## src/rtl/id_ex_stage.sv

```systemverilog
// ---------------------------------------------------------------------------
// id_ex_stage
//   ID/EX pipeline register. Captures the decoded control word and the ID
//   operands into EX, resolves the destination register, and detects
//   load-use hazards against the instruction currently held in EX.
//   A load-use hazard inserts one bubble and freezes PC and IF/ID.
//   Branch/jump flushes and downstream stalls are applied here, and
//   inserted load-use bubbles are counted (saturating) for debug.
//
// Ports
//   Clock, Reset             rising-edge clock, synchronous active-high reset
//   Flush                    kill the instruction entering EX
//   Stall                    hold EX contents
//   ID_*                     decoded control, operands and register fields
//   EX_*                     registered copies of ID_* (no UsesRt/RegDest)
//   EX_WriteReg              resolved destination register
//   EX_Valid                 EX holds a real instruction
//   PCWrite, IFIDWrite       fetch-side enables (low on stall or hazard)
//   BubbleCount              saturating count of load-use bubbles
// ---------------------------------------------------------------------------
module id_ex_stage #(
  parameter int DATA_WIDTH = 32,
  parameter int REG_AW     = 5,
  parameter int LINK_REG   = 31,
  parameter int CNT_W      = 16
) (
  input  logic                  Clock,
  input  logic                  Reset,
  input  logic                  Flush,
  input  logic                  Stall,
  input  logic [1:0]            ID_RegDest,
  input  logic                  ID_RegWrite,
  input  logic                  ID_AluSrc,
  input  logic                  ID_MemWrite,
  input  logic                  ID_MemRead,
  input  logic                  ID_Branch,
  input  logic                  ID_JAL,
  input  logic                  ID_LB4,
  input  logic [4:0]            ID_AluOp,
  input  logic [1:0]            ID_MemToReg,
  input  logic [1:0]            ID_ByteSel,
  input  logic [2:0]            ID_BCControl,
  input  logic                  ID_UsesRt,
  input  logic [DATA_WIDTH-1:0] ID_ReadData1,
  input  logic [DATA_WIDTH-1:0] ID_ReadData2,
  input  logic [DATA_WIDTH-1:0] ID_Imm,
  input  logic [DATA_WIDTH-1:0] ID_PCPlus4,
  input  logic [REG_AW-1:0]     ID_Rs,
  input  logic [REG_AW-1:0]     ID_Rt,
  input  logic [REG_AW-1:0]     ID_Rd,
  output logic                  EX_RegWrite,
  output logic                  EX_AluSrc,
  output logic                  EX_MemWrite,
  output logic                  EX_MemRead,
  output logic                  EX_Branch,
  output logic                  EX_JAL,
  output logic                  EX_LB4,
  output logic [4:0]            EX_AluOp,
  output logic [1:0]            EX_MemToReg,
  output logic [1:0]            EX_ByteSel,
  output logic [2:0]            EX_BCControl,
  output logic [DATA_WIDTH-1:0] EX_ReadData1,
  output logic [DATA_WIDTH-1:0] EX_ReadData2,
  output logic [DATA_WIDTH-1:0] EX_Imm,
  output logic [DATA_WIDTH-1:0] EX_PCPlus4,
  output logic [REG_AW-1:0]     EX_Rs,
  output logic [REG_AW-1:0]     EX_Rt,
  output logic [REG_AW-1:0]     EX_Rd,
  output logic [REG_AW-1:0]     EX_WriteReg,
  output logic                  EX_Valid,
  output logic                  PCWrite,
  output logic                  IFIDWrite,
  output logic [CNT_W-1:0]      BubbleCount
);

  typedef struct packed {
    logic                  reg_write;
    logic                  alu_src;
    logic                  mem_write;
    logic                  mem_read;
    logic                  branch;
    logic                  jal;
    logic                  lb4;
    logic [4:0]            alu_op;
    logic [1:0]            mem_to_reg;
    logic [1:0]            byte_sel;
    logic [2:0]            bc_control;
    logic [DATA_WIDTH-1:0] rd1;
    logic [DATA_WIDTH-1:0] rd2;
    logic [DATA_WIDTH-1:0] imm;
    logic [DATA_WIDTH-1:0] pc_plus4;
    logic [REG_AW-1:0]     rs;
    logic [REG_AW-1:0]     rt;
    logic [REG_AW-1:0]     rd;
    logic [REG_AW-1:0]     write_reg;
    logic                  valid;
  } ex_bundle_t;

  localparam logic [REG_AW-1:0] LINK_ADDR = REG_AW'(LINK_REG);

  ex_bundle_t        r_ex_p1;
  ex_bundle_t        w_id_p0;
  logic [CNT_W-1:0]  r_bubble_cnt_p1;
  logic [REG_AW-1:0] w_write_reg_p0;
  logic              w_load_use_p0;

  function automatic logic [CNT_W-1:0] sat_inc(input logic [CNT_W-1:0] v);
    return (&v) ? v : v + CNT_W'(1);
  endfunction

  // ---- ID stage: destination decode, hazard detect, fetch enables ----
  always_comb begin
    w_write_reg_p0 = '0;
    case (ID_RegDest)
      2'b00:   w_write_reg_p0 = ID_Rd;
      2'b01:   w_write_reg_p0 = ID_Rt;
      2'b10:   w_write_reg_p0 = LINK_ADDR;
      default: w_write_reg_p0 = '0;
    endcase
  end

  // A load writing $0 never creates a dependency; Rt only matters when the
  // ID instruction actually reads it as a source.
  assign w_load_use_p0 = r_ex_p1.valid & r_ex_p1.mem_read & r_ex_p1.reg_write
                       & (r_ex_p1.write_reg != '0)
                       & ((r_ex_p1.write_reg == ID_Rs)
                          | (ID_UsesRt & (r_ex_p1.write_reg == ID_Rt)));

  // Flush overrides the hazard freeze so the PC can take the branch target.
  assign PCWrite   = Reset | (~Stall & ~(w_load_use_p0 & ~Flush));
  assign IFIDWrite = PCWrite;

  assign w_id_p0 = '{
    reg_write:  ID_RegWrite,
    alu_src:    ID_AluSrc,
    mem_write:  ID_MemWrite,
    mem_read:   ID_MemRead,
    branch:     ID_Branch,
    jal:        ID_JAL,
    lb4:        ID_LB4,
    alu_op:     ID_AluOp,
    mem_to_reg: ID_MemToReg,
    byte_sel:   ID_ByteSel,
    bc_control: ID_BCControl,
    rd1:        ID_ReadData1,
    rd2:        ID_ReadData2,
    imm:        ID_Imm,
    pc_plus4:   ID_PCPlus4,
    rs:         ID_Rs,
    rt:         ID_Rt,
    rd:         ID_Rd,
    write_reg:  w_write_reg_p0,
    valid:      1'b1
  };

  // ---- ID -> EX register ----
  always_ff @(posedge Clock) begin
    if (Reset) begin
      r_ex_p1         <= '0;
      r_bubble_cnt_p1 <= '0;
    end else if (Flush) begin
      r_ex_p1 <= '0;
    end else if (Stall) begin
      r_ex_p1 <= r_ex_p1;
    end else if (w_load_use_p0) begin
      r_ex_p1         <= '0;
      r_bubble_cnt_p1 <= sat_inc(r_bubble_cnt_p1);
    end else begin
      r_ex_p1 <= w_id_p0;
    end
  end

  assign EX_RegWrite  = r_ex_p1.reg_write;
  assign EX_AluSrc    = r_ex_p1.alu_src;
  assign EX_MemWrite  = r_ex_p1.mem_write;
  assign EX_MemRead   = r_ex_p1.mem_read;
  assign EX_Branch    = r_ex_p1.branch;
  assign EX_JAL       = r_ex_p1.jal;
  assign EX_LB4       = r_ex_p1.lb4;
  assign EX_AluOp     = r_ex_p1.alu_op;
  assign EX_MemToReg  = r_ex_p1.mem_to_reg;
  assign EX_ByteSel   = r_ex_p1.byte_sel;
  assign EX_BCControl = r_ex_p1.bc_control;
  assign EX_ReadData1 = r_ex_p1.rd1;
  assign EX_ReadData2 = r_ex_p1.rd2;
  assign EX_Imm       = r_ex_p1.imm;
  assign EX_PCPlus4   = r_ex_p1.pc_plus4;
  assign EX_Rs        = r_ex_p1.rs;
  assign EX_Rt        = r_ex_p1.rt;
  assign EX_Rd        = r_ex_p1.rd;
  assign EX_WriteReg  = r_ex_p1.write_reg;
  assign EX_Valid     = r_ex_p1.valid;
  assign BubbleCount  = r_bubble_cnt_p1;

endmodule

```

## config.mk

```make
export PLATFORM = asap7
export DESIGN_NAME = id_ex_stage
export DESIGN_NICKNAME = d
export VERILOG_FILES = /design/src/rtl/id_ex_stage.sv
export SDC_FILE = /design/constraint.sdc
export NUM_CORES = 1
export LEC_CHECK = 0
export BUFFER_PORTS_ARGS = -buffer_cell BUFx2_ASAP7_75t_R
export CAP_MARGIN = 20
export CELL_PAD_IN_SITES_DETAIL_PLACEMENT = 0
export CELL_PAD_IN_SITES_GLOBAL_PLACEMENT = 1
export CORE_ASPECT_RATIO = 1.4
export CORE_MARGIN = 2
export CORE_UTILIZATION = 37
export CORNER = TC
export DETAILED_ROUTE_END_ITERATION = 8
export PLACE_DENSITY_LB_ADDON = 0.12
export REMOVE_ABC_BUFFERS = 1
export SETUP_SLACK_MARGIN = 30.0
export SLEW_MARGIN = 20
export SYNTH_ARGS = -nofsm -noshare
export SYNTH_HDL_FRONTEND = slang
export SYNTH_SLANG_ARGS = --single-unit
```

## constraint.sdc

```tcl
# times in ps, capacitances in fF
create_clock -name Clock -period 349 [get_ports Clock]
set_input_delay 52.35 -clock Clock [delete_from_list [all_inputs] [get_ports Clock]]
set_output_delay 52.35 -clock Clock [all_outputs]
set_load 1 [all_outputs]
```

## asap7_excerpts/config.mk

```make
# Excerpt of asap7/config.mk
# A value set with ?= is a default, which the design's own settings replace.
export DONT_USE_CELLS          = *x1p*_ASAP7* *xp*_ASAP7*
export DONT_USE_CELLS          += SDF* ICG*
export IO_PLACER_H             ?= M4
export IO_PLACER_V             ?= M5
export PLACE_DENSITY ?= 0.60
export MIN_ROUTING_LAYER       ?= M2
export MIN_CLK_ROUTING_LAYER   ?= M4
export MAX_ROUTING_LAYER       ?= M7
```

## asap7_excerpts/tech.lef

```lef
# Excerpt of asap7/lef/asap7_tech_1x_201209.lef
LAYER M2
  TYPE ROUTING ;
  DIRECTION HORIZONTAL ;
  WIDTH 0.018 ;
  PITCH 0.045 0.036 ;
END M2
LAYER M3
  TYPE ROUTING ;
  DIRECTION VERTICAL ;
  PITCH 0.036 ;
  WIDTH 0.018 ;
END M3
LAYER M4
  TYPE ROUTING ;
  DIRECTION HORIZONTAL ;
  PITCH 0.048 ;
  WIDTH 0.024 ;
END M4
LAYER M5
  TYPE ROUTING ;
  DIRECTION VERTICAL ;
  PITCH 0.048 ;
  WIDTH 0.024 ;
END M5
LAYER M6
  TYPE ROUTING ;
  DIRECTION HORIZONTAL ;
  PITCH 0.064 ;
  WIDTH 0.032 ;
END M6
LAYER M7
  TYPE ROUTING ;
  DIRECTION VERTICAL ;
  PITCH 0.064 ;
  WIDTH 0.032 ;
  TYPE ROUTING ;
  DIRECTION VERTICAL ;
END M7
# Excerpt of asap7/lef/asap7sc7p5t_28_R_1x_220121a.lef
SITE asap7sc7p5t
  CLASS CORE ;
  SIZE 0.054 BY 0.270 ;
END asap7sc7p5t
```

## asap7_excerpts/setRC.tcl

```tcl
# Excerpt of asap7/setRC.tcl
# kohm/um and fF/um, for estimates until the routed wires are extracted.
set_layer_rc -layer M2 -resistance 4.62311E-02 -capacitance 1.84542E-01
set_layer_rc -layer M3 -resistance 3.63251E-02 -capacitance 1.53955E-01
set_layer_rc -layer M4 -resistance 2.03083E-02 -capacitance 1.89434E-01
set_layer_rc -layer M5 -resistance 1.93005E-02 -capacitance 1.71593E-01
set_layer_rc -layer M6 -resistance 1.18619E-02 -capacitance 1.76146E-01
set_layer_rc -layer M7 -resistance 1.25311E-02 -capacitance 1.47030E-01
set_wire_rc -signal -resistance 3.23151E-02 -capacitance 1.73323E-01
set_wire_rc -clock -resistance 5.13971E-02 -capacitance 1.44549E-01
```

## asap7_excerpts/cells.lib

```liberty
/* Excerpt of the cell library that the flow read, with its values unchanged. Cells: for some kinds
   of gate, the type with the most total area after synthesis (run 1). It also covers part of the
   worst setup path after layout (run 1). Some of that path's arcs have their delay table, in full.
   Where several tables fit an arc's edges, the slowest sets its delay; tables that set no delay on
   this path are left out. The other tables are samples, cut to their first index points. Units and
   nominal conditions, the same in each file, are given once. Other cells, attributes and tables are
   omitted. */
/* asap7/lib/NLDM/asap7sc7p5t_AO_RVT_TT_nldm_211120.lib.gz */
library (asap7sc7p5t_AO_RVT_TT_nldm_211120) {
  delay_model : table_lookup;
  capacitive_load_unit (1,ff);
  leakage_power_unit : "1pW";
  time_unit : "1ps";
  voltage_unit : "1V";
  nom_temperature : 25;
  nom_voltage : 0.7;
  operating_conditions (PVT_0P7V_25C) {
    process : 1;
    temperature : 25;
    voltage : 0.7;
  }
  power_lut_template (power_template_7x7_x1) {
    variable_1 : input_transition_time;
    variable_2 : total_output_net_capacitance;
  }
  cell (AO32x1_ASAP7_75t_R) {
    area : 0.11664;
    leakage_power () {
      value : 118.948;
    }
    pin (Y) {
      direction : output;
      function : "(A1 * A2 * A3) + (B1 * B2)";
      max_capacitance : 46.08;
      internal_power () {
        related_pin : "B2";
        when : "(!A1 * !A2 * !A3 * B1)";
        rise_power (power_template_7x7_x1) {
          index_1 ("5, 10, 20");
          index_2 ("0.72, 1.44, 2.88");
          values ( \
            "0.102733, 0.106459, 0.110298", \
            "0.100209, 0.103892, 0.107828", \
            "0.0963359, 0.0990869, 0.101996" \
          );
        }
      }
    }
    pin (A1) {
      direction : input;
      capacitance : 0.502399;
    }
    pin (A2) {
      direction : input;
      capacitance : 0.416872;
    }
    pin (A3) {
      direction : input;
      capacitance : 0.465327;
    }
    pin (B1) {
      direction : input;
      capacitance : 0.443051;
    }
    pin (B2) {
      direction : input;
      capacitance : 0.401133;
    }
  }
}
/* asap7/lib/NLDM/asap7sc7p5t_INVBUF_RVT_TT_nldm_220122.lib.gz */
library (asap7sc7p5t_INVBUF_RVT_TT_nldm_211120) {
  lu_table_template (delay_template_7x7_x1) {
    variable_1 : input_net_transition;
    variable_2 : total_output_net_capacitance;
  }
  cell (BUFx2_ASAP7_75t_R) {
    area : 0.0729;
    leakage_power () {
      value : 136.426;
    }
    pin (Y) {
      direction : output;
      function : "A";
      max_capacitance : 92.16;
    }
    pin (A) {
      direction : input;
      capacitance : 0.534279;
    }
  }
  cell (BUFx3_ASAP7_75t_R) {
    area : 0.08748;
    pin (Y) {
      direction : output;
      function : "A";
      max_capacitance : 92.16;
      timing () {
        related_pin : "A";
        timing_sense : positive_unate;
        timing_type : combinational;
        cell_fall (delay_template_7x7_x1) {
          index_1 ("5, 10, 20, 40, 80, 160, 320");
          index_2 ("1.44, 2.88, 5.76, 11.52, 23.04, 46.08, 92.16");
          values ( \
            "16.6395, 18.8667, 22.6254, 29.2754, 41.9648, 67.0208, 116.975", \
            "18.3329, 20.5664, 24.3236, 30.9962, 43.6936, 68.7655, 118.733", \
            "22.0225, 24.2364, 27.9728, 34.4761, 47.1618, 72.2073, 122.171", \
            "28.2286, 30.5576, 34.4179, 41.1153, 53.6814, 78.6843, 128.637", \
            "36.802, 39.3076, 43.3931, 50.3196, 63.009, 88.0221, 137.98", \
            "48.5232, 51.374, 55.7983, 62.9923, 75.8811, 100.929, 150.946", \
            "64.3952, 67.6884, 72.6856, 80.5673, 93.6845, 118.575, 168.232" \
          );
        }
      }
    }
    pin (A) {
      direction : input;
      capacitance : 0.62959;
    }
  }
  cell (INVx1_ASAP7_75t_R) {
    area : 0.04374;
    leakage_power () {
      value : 51.1588;
    }
    pin (Y) {
      direction : output;
      function : "!A";
      max_capacitance : 46.08;
    }
    pin (A) {
      direction : input;
      capacitance : 0.619928;
    }
  }
}
/* asap7/lib/NLDM/asap7sc7p5t_OA_RVT_TT_nldm_211120.lib.gz */
library (asap7sc7p5t_OA_RVT_TT_nldm_211120) {
  lu_table_template (delay_template_7x7_x1) {
    variable_1 : input_net_transition;
    variable_2 : total_output_net_capacitance;
  }
  cell (OA31x2_ASAP7_75t_R) {
    area : 0.2187;
    pin (Y) {
      direction : output;
      function : "(A1 * B1) + (A2 * B1) + (A3 * B1)";
      max_capacitance : 92.16;
      timing () {
        related_pin : "B1";
        timing_sense : positive_unate;
        timing_type : combinational;
        when : "(A1 * !A2 * !A3)";
        cell_fall (delay_template_7x7_x1) {
          index_1 ("5, 10, 20, 40, 80, 160, 320");
          index_2 ("1.44, 2.88, 5.76, 11.52, 23.04, 46.08, 92.16");
          values ( \
            "26.5184, 30.6607, 37.0893, 47.7973, 67.172, 104.78, 179.658", \
            "28.1482, 32.2877, 38.7167, 49.4156, 68.7913, 106.415, 181.293", \
            "31.9345, 36.0596, 42.4927, 53.1991, 72.5896, 110.209, 185.09", \
            "39.3241, 43.4521, 49.8757, 60.4876, 79.8991, 117.528, 192.416", \
            "51.4608, 55.9116, 62.5853, 73.5494, 93.0383, 130.671, 205.549", \
            "68.6239, 73.6276, 81.0637, 92.6481, 112.58, 150.278, 225.16", \
            "92.5154, 98.2587, 106.697, 119.25, 140.024, 177.925, 252.845" \
          );
        }
      }
    }
    pin (A1) {
      direction : input;
      capacitance : 0.881756;
    }
    pin (A2) {
      direction : input;
      capacitance : 0.886317;
    }
    pin (A3) {
      direction : input;
      capacitance : 1.06364;
    }
    pin (B1) {
      direction : input;
      capacitance : 0.5018;
    }
  }
}
/* asap7/lib/NLDM/asap7sc7p5t_SEQ_RVT_TT_nldm_220123.lib */
library (asap7sc7p5t_SEQ_RVT_TT_nldm_220123) {
  power_lut_template (passive_power_template_7x1) {
    variable_1 : input_transition_time;
  }
  cell (DFFHQNx1_ASAP7_75t_R) {
    area : 0.2916;
    leakage_power () {
      value : 229.737;
    }
    pin (QN) {
      direction : output;
      function : "IQN";
      max_capacitance : 46.08;
    }
    pin (CLK) {
      direction : input;
      capacitance : 0.474736;
      internal_power () {
        when : "(!D * !QN)";
        fall_power (passive_power_template_7x1) {
          index_1 ("5, 10");
          values ( \
            "0.573837, 0.570405" \
          );
        }
      }
    }
    pin (D) {
      direction : input;
      capacitance : 0.558822;
    }
    ff (IQN,IQNN) {
      clocked_on : "CLK";
      next_state : "!D";
    }
  }
}
/* asap7/lib/NLDM/asap7sc7p5t_SIMPLE_RVT_TT_nldm_211120.lib.gz */
library (asap7sc7p5t_SIMPLE_RVT_TT_nldm_211120) {
  lu_table_template (delay_template_7x7_x1) {
    variable_1 : input_net_transition;
    variable_2 : total_output_net_capacitance;
  }
  cell (XNOR2x1_ASAP7_75t_R) {
    area : 0.17496;
    pin (Y) {
      direction : output;
      function : "(A * B) + (!A * !B)";
      max_capacitance : 46.08;
      timing () {
        related_pin : "A";
        timing_sense : positive_unate;
        timing_type : combinational;
        when : "B";
        cell_fall (delay_template_7x7_x1) {
          index_1 ("5, 10, 20, 40, 80, 160, 320");
          index_2 ("0.72, 1.44, 2.88, 5.76, 11.52, 23.04, 46.08");
          values ( \
            "17.6996, 19.9394, 24.0637, 32.0966, 48.2442, 80.7502, 145.909", \
            "19.3918, 21.6212, 25.8281, 33.9543, 50.0417, 82.5506, 147.715", \
            "22.6639, 24.9484, 29.152, 37.3107, 53.5036, 86.0182, 151.183", \
            "27.9816, 30.2574, 34.5572, 42.8573, 59.1928, 91.6525, 156.847", \
            "35.312, 37.8061, 42.2731, 50.5731, 66.8038, 99.382, 164.512", \
            "45.2438, 47.9869, 52.6594, 61.1154, 77.5503, 110.139, 175.076", \
            "58.4098, 61.5383, 66.6368, 75.4158, 91.9182, 124.48, 189.388" \
          );
        }
      }
    }
    pin (A) {
      direction : input;
      capacitance : 1.51956;
    }
    pin (B) {
      direction : input;
      capacitance : 1.51635;
    }
  }
}
```

======== Yosys cells after proc, flatten, opt, wreduce, memory -nomap -nowiden ========
Index checks and enable logic that the tools add are counted.
word-level totals
  register bits after elaboration ......... 184
  bits in latches ......................... 0
  memory bits (writable) .................. 0
  bits in read-only memories .............. 0
  output and inout port bits .............. 186
  memories kept ........................... 0
operators by class
  add/sub/neg operators ................... 1
  multiply operators ...................... 0
  div/mod/pow operators ................... 0
  $lt $le $gt $ge ......................... 0
  equality and inequality tests ........... 4
  shifts and indexed selects .............. 0
  muxes and demuxes ....................... 2
  bitwise logic cells ..................... 13
  reduce and logical (&&, ||, !) cells .... 5
operators with widths
  operator                                                               number
  168-bit 2-to-1 mux                                                     1
  16-bit by 1-bit adder with 16-bit output, second input constant        1
  16-bit AND reduction                                                   1
  5-bit case mux with 3 select lines                                     1
  5-bit equality test                                                    2
  1-bit AND                                                              7
  5-bit nonzero test                                                     1
  1-bit NOT                                                              4
  4-bit AND reduction                                                    1
  2-bit by 1-bit equality test with 1-bit output, second input constant  1
  2-bit equality test, second input constant                             1
  2-bit zero test                                                        1
  1-bit bitwise OR                                                       2
  2-bit OR reduction                                                     1

======== Longest topological paths before layout ========
Gate-level depths: netlist (run 1).
  word-level depth ........................ 8
  mapped depth ............................ 8
  depth with buffers taken out ............ 5

======== Least setup slack after synthesis (run 1) ========
No wires, ideal clock.
  path type ............................... reg2reg
  from .................................... register r_bubble_cnt_p1[1], in the netlist BubbleCount[1]
  to ...................................... register r_bubble_cnt_p1[10], in the netlist BubbleCount[10]
  arrival ................................. 314.0 ps
  data required time ...................... 328.8 ps
  slack ................................... 14.8 ps
  stages on the path, launching flop included .. 9
  buffers on the path ..................... 3
  clock period less this slack ............ 334.2 ps
  cells stage by stage .................... DFFHQNx1 > OR5x1 > BUFx3 > OR4x1 > BUFx6f > OA31x2 > BUFx6f > NAND2x1 > OA211x2
between the ends
  word-level cells in the longest chain between the ends .. 3
  elaborated cells between the ends (all ways) .. 4
  classes of those cells .................. add/sub: 1; bitwise: 1; reduce/logical: 2
RTL lines
  item                                                                              line  source
  start: declaration                                                                103   logic [CNT_W-1:0] r_bubble_cnt_p1;
  start signal: assignment                                                          167   r_bubble_cnt_p1 <= sat_inc(r_bubble_cnt_p1);
  branches (longest 3 deep; another with 16-bit by 1-bit adder with 16-bit output)  n/a
Parallel ways; which one is timed is not known.
A chain may end at the register's enable or synchronous reset.

======== Final worst setup path (run 1) ========
  from .................................... register r_ex_p1, in the netlist EX_WriteReg[4]
  to ...................................... output port IFIDWrite
between the ends
  word-level cells in the longest chain between the ends .. 8
  elaborated cells between the ends (all ways) .. 11
  classes of those cells .................. eq/ne: 2; bitwise: 8; reduce/logical: 1
RTL lines
  item                      line  source
  start: declaration        101   ex_bundle_t r_ex_p1;
  start signal: assignment  164   r_ex_p1 <= r_ex_p1;
  start signal: assignment  169   r_ex_p1 <= w_id_p0;
  5-bit equality test       127   | (ID_UsesRt & (r_ex_p1.write_reg == ID_Rt)));
  1-bit AND                 127
  1-bit bitwise OR          127
  1-bit AND (*)             126   & ((r_ex_p1.write_reg == ID_Rs)
  1-bit AND (*)             130   assign PCWrite = Reset | (~Stall & ~(w_load_use_p0 & ~Flush));
  1-bit NOT (*)             130
  1-bit AND (*)             130
  1-bit bitwise OR (*)      130
  end: declaration          72    output logic IFIDWrite,
Every way passes the cells marked *; elsewhere a longest branch is shown, timed or not.

======== The excerpt's cells in the synthesized netlist (run 1) ========
instances and area
  cell type         number  area (um^2)
  DFFHQNx1          184     53.654
  AO32x1            167     19.479
  INVx1             193     8.442
  BUFx2             45      3.280
  OA31x2            2       0.437
  XNOR2x1           2       0.350
  BUFx3             2       0.175
  other types (25)  133     16.709
  all cells         728     102.527

======== Slew, load and delay along the final worst setup path (run 1) ========
With extracted wires. A load is pins plus wire; the timer also models wire resistance, so a delay can differ from the table's value at that load.
start of the path
  path type ............................... reg2out
  launch clock arrival .................... 85.3 ps
arcs
  cell type  timing arc  edge in and out  wire delay to the input (ps)  input transition (ps)  load capacitance (fF)  cell delay (ps)  arrival at the output (ps)
  DFFHQNx2   CLK->QN     rise->fall       0.0                           17.2                   3.95                   70.4             155.7
  XNOR2x1    A->Y        fall->fall       0.7                           35.5                   0.66                   26.6             183.0
  OR5x1      E->Y        fall->fall       0.1                           12.5                   0.85                   47.8             230.8
  OA31x2     B1->Y       fall->fall       0.1                           16.8                   1.33                   30.4             261.3
  OR3x1      C->Y        fall->fall       0.1                           12.8                   1.23                   32.1             293.5
  AO21x1     A2->Y       fall->fall       0.2                           15.6                   1.97                   26.7             320.5
  BUFx3      A->Y        fall->fall       0.5                           18.8                   1.50                   21.6             342.5
at the end point
  arrival ................................. 342.7 ps
  data required time ...................... 296.6 ps
  slack ................................... -46.1 ps

==> results of run 1 <==
[synth_stat cells (all sizes together)]
master / instances
AOI21: 1
DFFHQN: 184
OA31: 2
OR4: 6
NAND2: 6
AND4: 3
INV: 194
OR5: 7
AND5: 4
NOR2: 13
AO221: 1
OA211: 14
BUF: 66
NOR3: 2
AO31: 13
XOR2: 7
AND3: 2
OAI21: 1
OR3: 8
AND2: 2
AO32: 167
AO21: 8
OA21: 5
XNOR2: 5
OR2: 6
AOI221: 1
[metal layers]
layer  global-route usage (%)  vias up  part of all wire [%]
M7                          0        -                     0
M5                       6.25        0                   8.6
M6                          0        0                     0
M1                          -     3942                     -
M3                       18.6      699                    46
M4                       6.48      218                    13
M2                       17.8     5179                    33
[worst register-to-register path: stages (launching register included)]
cell	delay [ps]
DFFHQNx2	70
XNOR2x1	27
OR5x1	48
OA31x2	30
BUFx3	19
OA211x2	43
BUFx6f	25
BUFx6f	18
BUFx12f	21
BUFx16f	22
AO32x1	30
[through the flow]
step	instance area (um2)	instances	util, %
5_1_grt	167	1568	61.3
4_1_cts	160	1497	58.7
3_5_place_dp	129	1184	47.4
3_3_place_gp	129	1184	47.4
2_1_floorplan	96.2	662	-
6_report	167	1568	61.3
[logic make-up after synthesis]
kind of cell,Yosys count
compound gates,213
xor+xnor,12
simple gates,59
flops,184
buf+inv,260
[report_power, final]
| part | switching [mW] | internal, mW |
|---|---|---|
| clock | 0.227 | 0.275 |
| combinational | 0.0875 | 0.132 |
| sequential | 0.00574 | 0.648 |
[flip-flops by register name, summed over array words and instances (netlist names), 3 cells and up]
| register | count |
|---|---|
| EX_PCPlus4 | 32 |
| EX_WriteReg | 5 |
| EX_ReadData2 | 32 |
| BubbleCount | 16 |
| EX_Imm | 32 |
| EX_Rs | 5 |
| EX_Rt | 5 |
| EX_ReadData1 | 32 |
| EX_BCControl | 3 |
| EX_Rd | 5 |
| EX_AluOp | 5 |
[layout by cell type, fill, tap and decap left out, drive strengths merged]
cell and n:
BUF 758, INV 198, DFFHQN 184, AO32 167, OA211 14, NOR2 13, AO31 13, OR3 8
AO21 8, XOR2 7, OR5 7, NAND2 6, OR4 6, OR2 6, OA21 5, XNOR2 5
AND5 4, AND4 3, AND2 2, OA31 2, NOR3 2, AND3 2, AO221 1, OAI21 1
AOI221 1, AOI21 1
[cell type report]
type	count	area, um2	share of cell area [%]
clock buffer	26	4.68	2.81
clock inverter	4	0.350	0.210
inverter	194	8.50	5.10
multi-input combinational	284	34.1	20.5
sequential	184	53.7	32.2
tap	144	4.20	2.52
timing repair buffer	732	61.1	36.7
[worst min path at each step]
| stage | end | slack (ps) | depth (start not counted) |
|---|---|---|---|
| after detailed placement | BubbleCount[15] | 58 | 1 |
| after global placement | BubbleCount[15] | 57 | 1 |
| after floorplan | BubbleCount[15] | 47 | 1 |
| after global routing | EX_Rd[0] | -0.1 | 3 |
| after CTS | EX_Imm[14] | -18 | 2 |
| final | EX_Rd[0] | 6 | 3 |
[what timing repair did]
action	in CTS	in global routing
setup buffers	14	6
resized for setup	61	28
pin swaps	23	25
gates cloned	18	4
hold buffers	251	61
endpoints found under the hold margin	166	42
setup endpoints to repair	156	169
==> impl_metrics.csv, run 1 <==
group,metric,value,unit
status,status,"finished with violations",
status,violations,"negative setup slack",
floorplan,die-width,18.1,um
routing,m4_length,486,um
cells_and_area,drive_above_1_share,57.3,%
routing,wl_m2,1.20,mm
logic_synthesis,synth_xor_area_share,1.91,%
routing,ant_nets,0,
power,cellPowerDensity,8250,nW/um2
routing,dr_total_vias,10000,
power,totalPowerFinal,1.37,mW
logic_synthesis,synth_area,103,um2
routing,drtPass1Iterations,4,
power,ir_worst_vdd,3720,uV
routing,drcViolationCount,0,
timing,hold_slack,6.06,ps
timing,tns,-576,ps
timing,period_needed,395,ps
cells_and_area,fin_nets,1582,
routing,avgViaCountPerCell,6.40,
clock_tree,clock-sinks,184,
logic_synthesis,synth-adder-area-share,0,%
power,leakage,167,nW
logic_synthesis,synthSimpleGateAreaFrac,5.62,%
global_routing,grt_usage,9.91,%
placed_design,hpwl,2.54,mm
global_routing,grt_pass1_vias,9293,
routing,dr.first_iter.drc_count,305,
logic_synthesis,synthTopCellsByArea,"DFFHQNx1, AO32x1, INVx1",
critical_path,cp_max_fo,4,
critical_path,critical_path_cell_count,6,
logic_synthesis,ys_warn_count,1,
timing,final.period_utilization,113,%
timing,slew-limit-headroom,25.0,%
logic_synthesis,yosysSeqAreaShare,52.3,%
logic_synthesis,synth_compound_area_share,25.7,%
clock_tree,root_buffer,"BUFx4",
logic_synthesis,synth_cell_types,32,
timing,setup_viol,51,
critical_path,r2r_setup_slack,-12,ps
cells_and_area,antennaDiodeCount,0,
timing,fmaxAchievable,2530,MHz
logic_synthesis,synth_top_area_cell,"DFFHQNx1",
critical_path,rr_startpoint,"EX_WriteReg[4]",
critical_path,crit_required,297,ps
timing,worstMarginPinSlew,240,ps
timing,finClkSkew,4.79,ps
routing,routed_wl,3.68,mm
floorplan,start_util,37.7,%
floorplan,io_pins,355,
timing,worst_slack,-46.1,ps
logic_synthesis,synth.avg_cell_area,0.141,um2
placed_design,port_buffers,354,
critical_path,cp_slowest_cell,"DFFHQNx2",
logic_synthesis,syn-instance-count,728,
placed_design,gp_congestion,0.578,
cells_and_area,fill_cells,1492,
critical_path,cp.buffers_inverters,1,
clock_tree,cts.reportedPaths.clkPinSlew,17,ps
global_routing,grt_pass1_wl,5.24,mm
timing,hold_violations,0,
routing,wl_per_cell,2.35,um
critical_path,crit_family,"simple AND/OR/NAND/NOR gates",
critical_path,worstSetupPathType,"reg -> out",
logic_synthesis,synth_comb_area_leader,"compound AO/OA/AOI/OAI gates",
critical_path,startpoint_type,"register",
clock_tree,clockBufferDepth,2,
critical_path,cp_data_arrival_time,343,ps
floorplan,placementRows,72,
critical_path,critPathCaptureType,"primary output",
job,maxCapViolations,0,
global_routing,grt_max_degree,164,
clock_tree,clk_latency,85,ps
critical_path,r2r_end,"EX_ReadData2[15]",
clock_tree,cts_buffers,17,
critical_path,crit_end,"IFIDWrite",
global_routing,grt_overflow,0,
clock_tree,cts_tree,"done",
timing,rsz0062_at_grt,"yes",
clock_tree,htree_levels,4,
placed_design,place_ws,15.7,ps
critical_path,crit_chain,"XNOR2x1 -> OR5x1 -> OA31x2 -> OR3x1 -> AO21x1 -> BUFx3",
floorplan,dieArea,428,um2
critical_path,reg2reg_depth,10,
logic_synthesis,ys_ff_latch,184,
floorplan,core_area,272,um2
min_path,hp-class,"in -> reg",
logic_synthesis,synth_top_area_share,52.3,%
critical_path,critical_path.startpoint,"EX_WriteReg[4]",
floorplan,die_y,23.7,um
timing,slew_viol_final,0,
min_path,min-delay-start,"ID_Rd[0]",
routing,routed-wl-m3,1.68,mm
critical_path,slowest_delay,70,ps
cells_and_area,syn2layout_area_growth,62.5,%
(Power assumes the default switching activity.)
==> run 2: changes to the inputs <==
- ABC_AREA: not set -> 1
- CORE_UTILIZATION: 37 -> 39
- REMOVE_ABC_BUFFERS: 1 -> not set
==> impl_metrics.csv, run 2 <==
group,metric,value,unit
logic_synthesis,ys_ff_latch,184,
timing,tns,-7.13,ps
routing,drcViolationCount,0,
critical_path,cp_data_arrival_time,300,ps
power,power_switching,0.386,mW
logic_synthesis,ys_warn_count,1,
cells_and_area,seq_area,53.7,um2
global_routing,grt_use_m4,5.79,%
power,p_int,1.13,mW
critical_path,critPathCaptureType,"primary output",
critical_path,cp.buffers_inverters,2,
placed_design,place_area,151,um2
power,ir_worst_vdd,3330,uV
logic_synthesis,yosysSeqAreaShare,43.0,%
cells_and_area,antennaDiodeCount,0,
cells_and_area,drive_above_1_share,50.3,%
critical_path,startpoint_type,"register",
clock_tree,clk_latency,87,ps
placed_design,place_ws,15.4,ps
timing,worst_slack,-3.61,ps
critical_path,reg2reg_depth,12,
floorplan,io_pins,355,
clock_tree,htree_levels,4,
floorplan,start_util,40.0,%
global_routing,use_m3,15.4,%
global_routing,grt_overflow,0,
clock_tree,cts_tree,"done",
status,violations,"negative setup slack",
job,maxCapViolations,0,
critical_path,crit_family,"flip-flops",
power,pwr-share-seq,43.0,%
cells_and_area,fin_nets,1775,
critical_path,worstSetupPathType,"reg -> out",
timing,slew_viol_final,0,
power,p_clk_share,37.5,%
cells_and_area,design_area,190,um2
clock_tree,cts_buffers,17,
critical_path,cp_slowest_cell,"DFFHQNx1",
global_routing,use_m2,19.2,%
cells_and_area,multi_input_area,55.1,um2
global_routing,gr-max-usage-layer,"M2",
power,leakage,174,nW
min_path,min-delay-start,"ID_Imm[17]",
timing,slew-limit-headroom,46.4,%
min_path,hp-class,"in -> reg",
logic_synthesis,synthArstFlopShare,0,%
floorplan,placementRows,77,
critical_path,slowest_delay,61,ps
power,totalPowerFinal,1.52,mW
critical_path,critical_path.startpoint,"EX_WriteReg[0]",
status,status,"finished with violations",
cells_and_area,fill_cells,1633,
timing,period_needed,353,ps
logic_synthesis,syn-instance-count,915,
logic_synthesis,synthTopCellsByArea,"DFFHQNx1, AOI22x1, NOR2x1",
global_routing,grt_usage,8.91,%
logic_synthesis,yosys-top-cells-count,"INVx1, DFFHQNx1, NOR2x1",
timing,hold_violations,0,
critical_path,crit_required,297,ps
cells_and_area,final_cell_mix,"BUFx2, INVx1, DFFHQNx1",
timing,finClkSkew,5.28,ps
timing,fmaxAchievable,2840,MHz
critical_path,crit_chain,"BUFx3 -> XNOR2x2 -> NOR3x1 -> OAI21x1 -> NOR2x1 -> OAI21x1 -> BUFx3",
routing,routed_wl,3.81,mm
timing,setup_viol,2,
global_routing,grt_pass1_wl,5.47,mm
critical_path,cp_max_fo,3,
routing,avgViaCountPerCell,5.97,
logic_synthesis,synthFlopType,"DFFHQNx1",
timing,final.period_utilization,101,%
logic_synthesis,synth_area,125,um2
routing,wl_per_cell,2.15,um
power,cellPowerDensity,7970,nW/um2
placed_design,port_buffers,354,
routing,drtPass1Iterations,4,
clock_tree,root_buffer,"BUFx4",
placed_design,gp_congestion,0.548,
logic_synthesis,syn-num-nets,1084,
clock_tree,clockBufferDepth,2,
timing,hold_slack,4.19,ps
power,p_comb_share,19.6,%
clock_tree,cts.reportedPaths.clkPinSlew,17,ps
floorplan,dieArea,481,um2
routing,dr.first_iter.drc_count,167,
min_path,min_path_cells,4,
cells_and_area,final_util,60.9,%
power,p_sw_share,25.5,%
timing,rsz0062_at_grt,"yes",
routing,dr_total_vias,10600,
floorplan,die-width,19.1,um
critical_path,critical_path_cell_count,7,
routing,ant_nets,0,
timing,worstMarginPinSlew,171,ps
placed_design,place_inst,1382,
placed_design,hpwl,2.67,mm
global_routing,grt_pass1_vias,9870,
cells_and_area,final_common_cell,"BUFx2",
floorplan,die_y,25.2,um
logic_synthesis,synth_top_area_share,43.0,%
cells_and_area,syn2layout_area_growth,52.4,%
global_routing,grt_max_degree,87,
logic_synthesis,synth.avg_cell_area,0.136,um2
floorplan,core_area,312,um2
logic_synthesis,synth_most_common_cell,"INVx1",
logic_synthesis,synth_top_area_cell,"DFFHQNx1",
cells_and_area,fin_cells,1772,
logic_synthesis,synth_cell_types,26,
critical_path,rr_startpoint,"EX_WriteReg[0]",
clock_tree,clock-sinks,184,
run 2: logic make-up (layout without fill, tap and decap cells):
logic type      count (synthesis)  count (layout)  share of synthesized area (%)
compound gates                214             214                           23.6
xor+xnor                       19              19                           2.44
buf+inv                       266             969                           13.1
flops                         184             184                           43.0
simple gates                  232             232                           17.9
run 2: layout make-up:
| cell class | instances | area share, % |
|---|---|---|
| clock inverter | 6 | 0.284 |
| sequential | 184 | 28.2 |
| tap | 154 | 2.36 |
| clock buffer | 25 | 2.81 |
| timing repair buffer | 736 | 32.6 |
| multi-input combinational | 465 | 29.0 |
| inverter | 202 | 4.71 |
run 2: tightest hold or removal path, cell delays in order:
cell	delay [ps]
BUFx2	16
BUFx2	18
AOI22x1	9
NOR2x1	9
run 2: layer usage:
layer	share of wire, %	vias to the layer above	routed length, um
M4	13	155	513
M2	38	5488	1450
M7	0	-	0
M6	0.18	0	7
M5	5.3	2	200
M1	-	4275	-
M3	43	659	1640
run 2: worst paths after layout:
check	to	slack, ps
max	IFIDWrite	-4
min	EX_Imm[17]	4
max reg2reg	EX_ReadData1[26]	14
min reg2reg	BubbleCount[15]	54
run 2: power by group through the flow:
| stage | combinational [mW] | sequential, mW | clock (mW) |
|---|---|---|---|
| after global routing | 0.311 | 0.650 | 0.596 |
| after detailed placement | 0.201 | 0.673 | 0 |
| after global placement | 0.201 | 0.673 | 0 |
| after floorplan | 0.134 | 0.672 | 0 |
| after CTS | 0.259 | 0.651 | 0.579 |
| final | 0.296 | 0.651 | 0.568 |
run 2: timing repair:
| item | 4_1_cts | 5_1_grt |
|---|---|---|
| setup buffers | 6 | 22 |
| endpoints found under the hold margin | 170 | 30 |
| pin swaps | 12 | 108 |
| gates cloned | 1 | 16 |
| resized for setup | 6 | 82 |
| setup endpoints to repair | 50 | 134 |
| hold buffers | 286 | 27 |
==> run 3: changes to the inputs <==
- PLACE_DENSITY: not set -> 0.91
- PLACE_DENSITY_LB_ADDON: 0.12 -> not set
==> impl_metrics.csv, run 3 (synthesis results as in run 2) <==
group,metric,value,unit
routing,ant_nets,0,
power,totalPowerFinal,1.54,mW
cells_and_area,fill_cells,1351,
critical_path,cp_max_fo,4,
floorplan,dieArea,481,um2
global_routing,grt_max_degree,80,
timing,finClkSkew,7.50,ps
placed_design,gp_congestion,0.559,
critical_path,cp.buffers_inverters,1,
critical_path,crit_family,"flip-flops",
timing,setup_viol,2,
timing,final.period_utilization,104,%
floorplan,io_pins,355,
clock_tree,htree_levels,4,
critical_path,worstSetupPathType,"reg -> out",
cells_and_area,multi_input_area,55.2,um2
global_routing,grt_usage,8.94,%
timing,rsz0062_at_grt,"yes",
placed_design,place_ws,19.4,ps
floorplan,die-width,19.1,um
clock_tree,clk_latency,89,ps
critical_path,crit_chain,"XOR2x2 -> NAND3x1 -> NOR2x1 -> OAI21x1 -> NOR2x1 -> OAI21x1 -> BUFx3",
timing,period_needed,362,ps
clock_tree,root_buffer,"BUFx4",
routing,drtPass1Iterations,3,
cells_and_area,final_common_cell,"BUFx2",
timing,slew_viol_final,0,
timing,hold_violations,0,
clock_tree,cts_buffers,17,
cells_and_area,final_cell_mix,"BUFx2, INVx1, DFFHQNx1",
power,ir_worst_vdd,3680,uV
status,status,"finished with violations",
cells_and_area,antennaDiodeCount,0,
power,leakage,173,nW
clock_tree,clock-sinks,184,
global_routing,grt_pass1_wl,5.52,mm
cells_and_area,syn2layout_area_growth,52.7,%
routing,dr_total_vias,10900,
critical_path,crit_required,297,ps
routing,dr.first_iter.drc_count,177,
critical_path,slowest_delay,69,ps
global_routing,grt_overflow,0,
critical_path,cp_slowest_cell,"DFFHQNx1",
min_path,hp-class,"in -> reg",
cells_and_area,drive_above_1_share,50.4,%
critical_path,cp_data_arrival_time,310,ps
routing,wl_per_cell,2.22,um
timing,slew-limit-headroom,47.7,%
clock_tree,cts_tree,"done",
floorplan,die_y,25.2,um
clock_tree,cts.reportedPaths.clkPinSlew,19,ps
status,violations,"negative setup slack",
timing,worst_slack,-13.4,ps
cells_and_area,fin_nets,1776,
timing,worstMarginPinSlew,167,ps
routing,drcViolationCount,0,
timing,fmaxAchievable,2760,MHz
floorplan,start_util,40.0,%
routing,routed_wl,3.94,mm
job,maxCapViolations,0,
placed_design,hpwl,2.60,mm
global_routing,grt_pass1_vias,10300,
floorplan,core_area,312,um2
clock_tree,clockBufferDepth,2,
critical_path,critPathCaptureType,"primary output",
floorplan,placementRows,77,
cells_and_area,seq_area,53.7,um2
placed_design,port_buffers,354,
critical_path,startpoint_type,"register",
power,cellPowerDensity,8080,nW/um2
routing,avgViaCountPerCell,6.15,
-- run 3: cell types whose count changed in the layout (fill, tap and decap cells not counted), moves of 2 or more --
cell          previous run  this run
BUFx6f                  13        16
NAND2x1                 14        12
CKINVDCx5p33             0         4
BUFx24                   5         3
BUFx16f                  4         2
NAND2x2                  6         8
BUFx3                   24        22
INVx3                    4         1
-- run 3: final timing paths --
kind	from	to	slack, ps	cells after the start
max	EX_WriteReg[3]	IFIDWrite	-13	7
min	ID_Rs[2]	EX_Rs[2]	7	4
max reg2reg	EX_WriteReg[3]	EX_PCPlus4[13]	7	13
min reg2reg	BubbleCount[15]	BubbleCount[15]	54	1
-- run 3: repair_timing --
action / in CTS / in global routing
hold buffers: 286 / 30
pin swaps: 11 / 25
cloned: 0 / 16
endpoints found under the setup margin: 90 / 174
endpoints found under the hold margin: 162 / 19
setup buffers: 3 / 18
resized for setup: 17 / 74
-- run 3: layer usage --
layer | wire length (um) | part of all wire (%) | GRT usage, % | vias up
M2 | 1360 | 34 | 17.9 | 5647
M1 | - | - | - | 4278
M4 | 532 | 14 | 5.56 | 204
M7 | 4 | 0.10 | 0.0921 | -
M5 | 218 | 5.5 | 3.57 | 2
M3 | 1830 | 46 | 16.9 | 774
M6 | 0 | 0 | 0.0127 | 2
-- run 3: area by class of cell --
class	count	area share [%]
Tap cell	154	2.36
Multi-Input combinational cell	465	29.0
Inverter	202	4.68
Clock buffer	23	2.73
Clock inverter	9	0.957
Sequential cell	184	28.2
Timing Repair Buffer	737	32.1
-- run 3: worst min-delay path, cell delays in order --
cell     delay [ps]
BUFx2            15
BUFx2            21
AOI22x1          10
NOR2x1            9
-- run 3: metrics by stage --
stage | setup TNS (ps) | cells | area (um2) | util (%) | hold slack, ps
floorplan | 0 | 915 | 125 | - | 52.1
global placement | 0 | 1389 | 151 | 48.5 | 53.4
detailed placement | 0 | 1389 | 151 | 48.5 | 54.4
CTS | -38.0 | 1710 | 180 | 57.7 | -18.8
global route | -81.5 | 1774 | 190 | 61.0 | -1.47
finish | -26.7 | 1774 | 190 | 61.0 | 6.50
-- run 3: power breakdown --
group	internal [mW]	total (mW)	switching, mW
Combinational	0.152	0.296	0.144
Clock	0.332	0.594	0.262
Sequential	0.644	0.650	0.00596
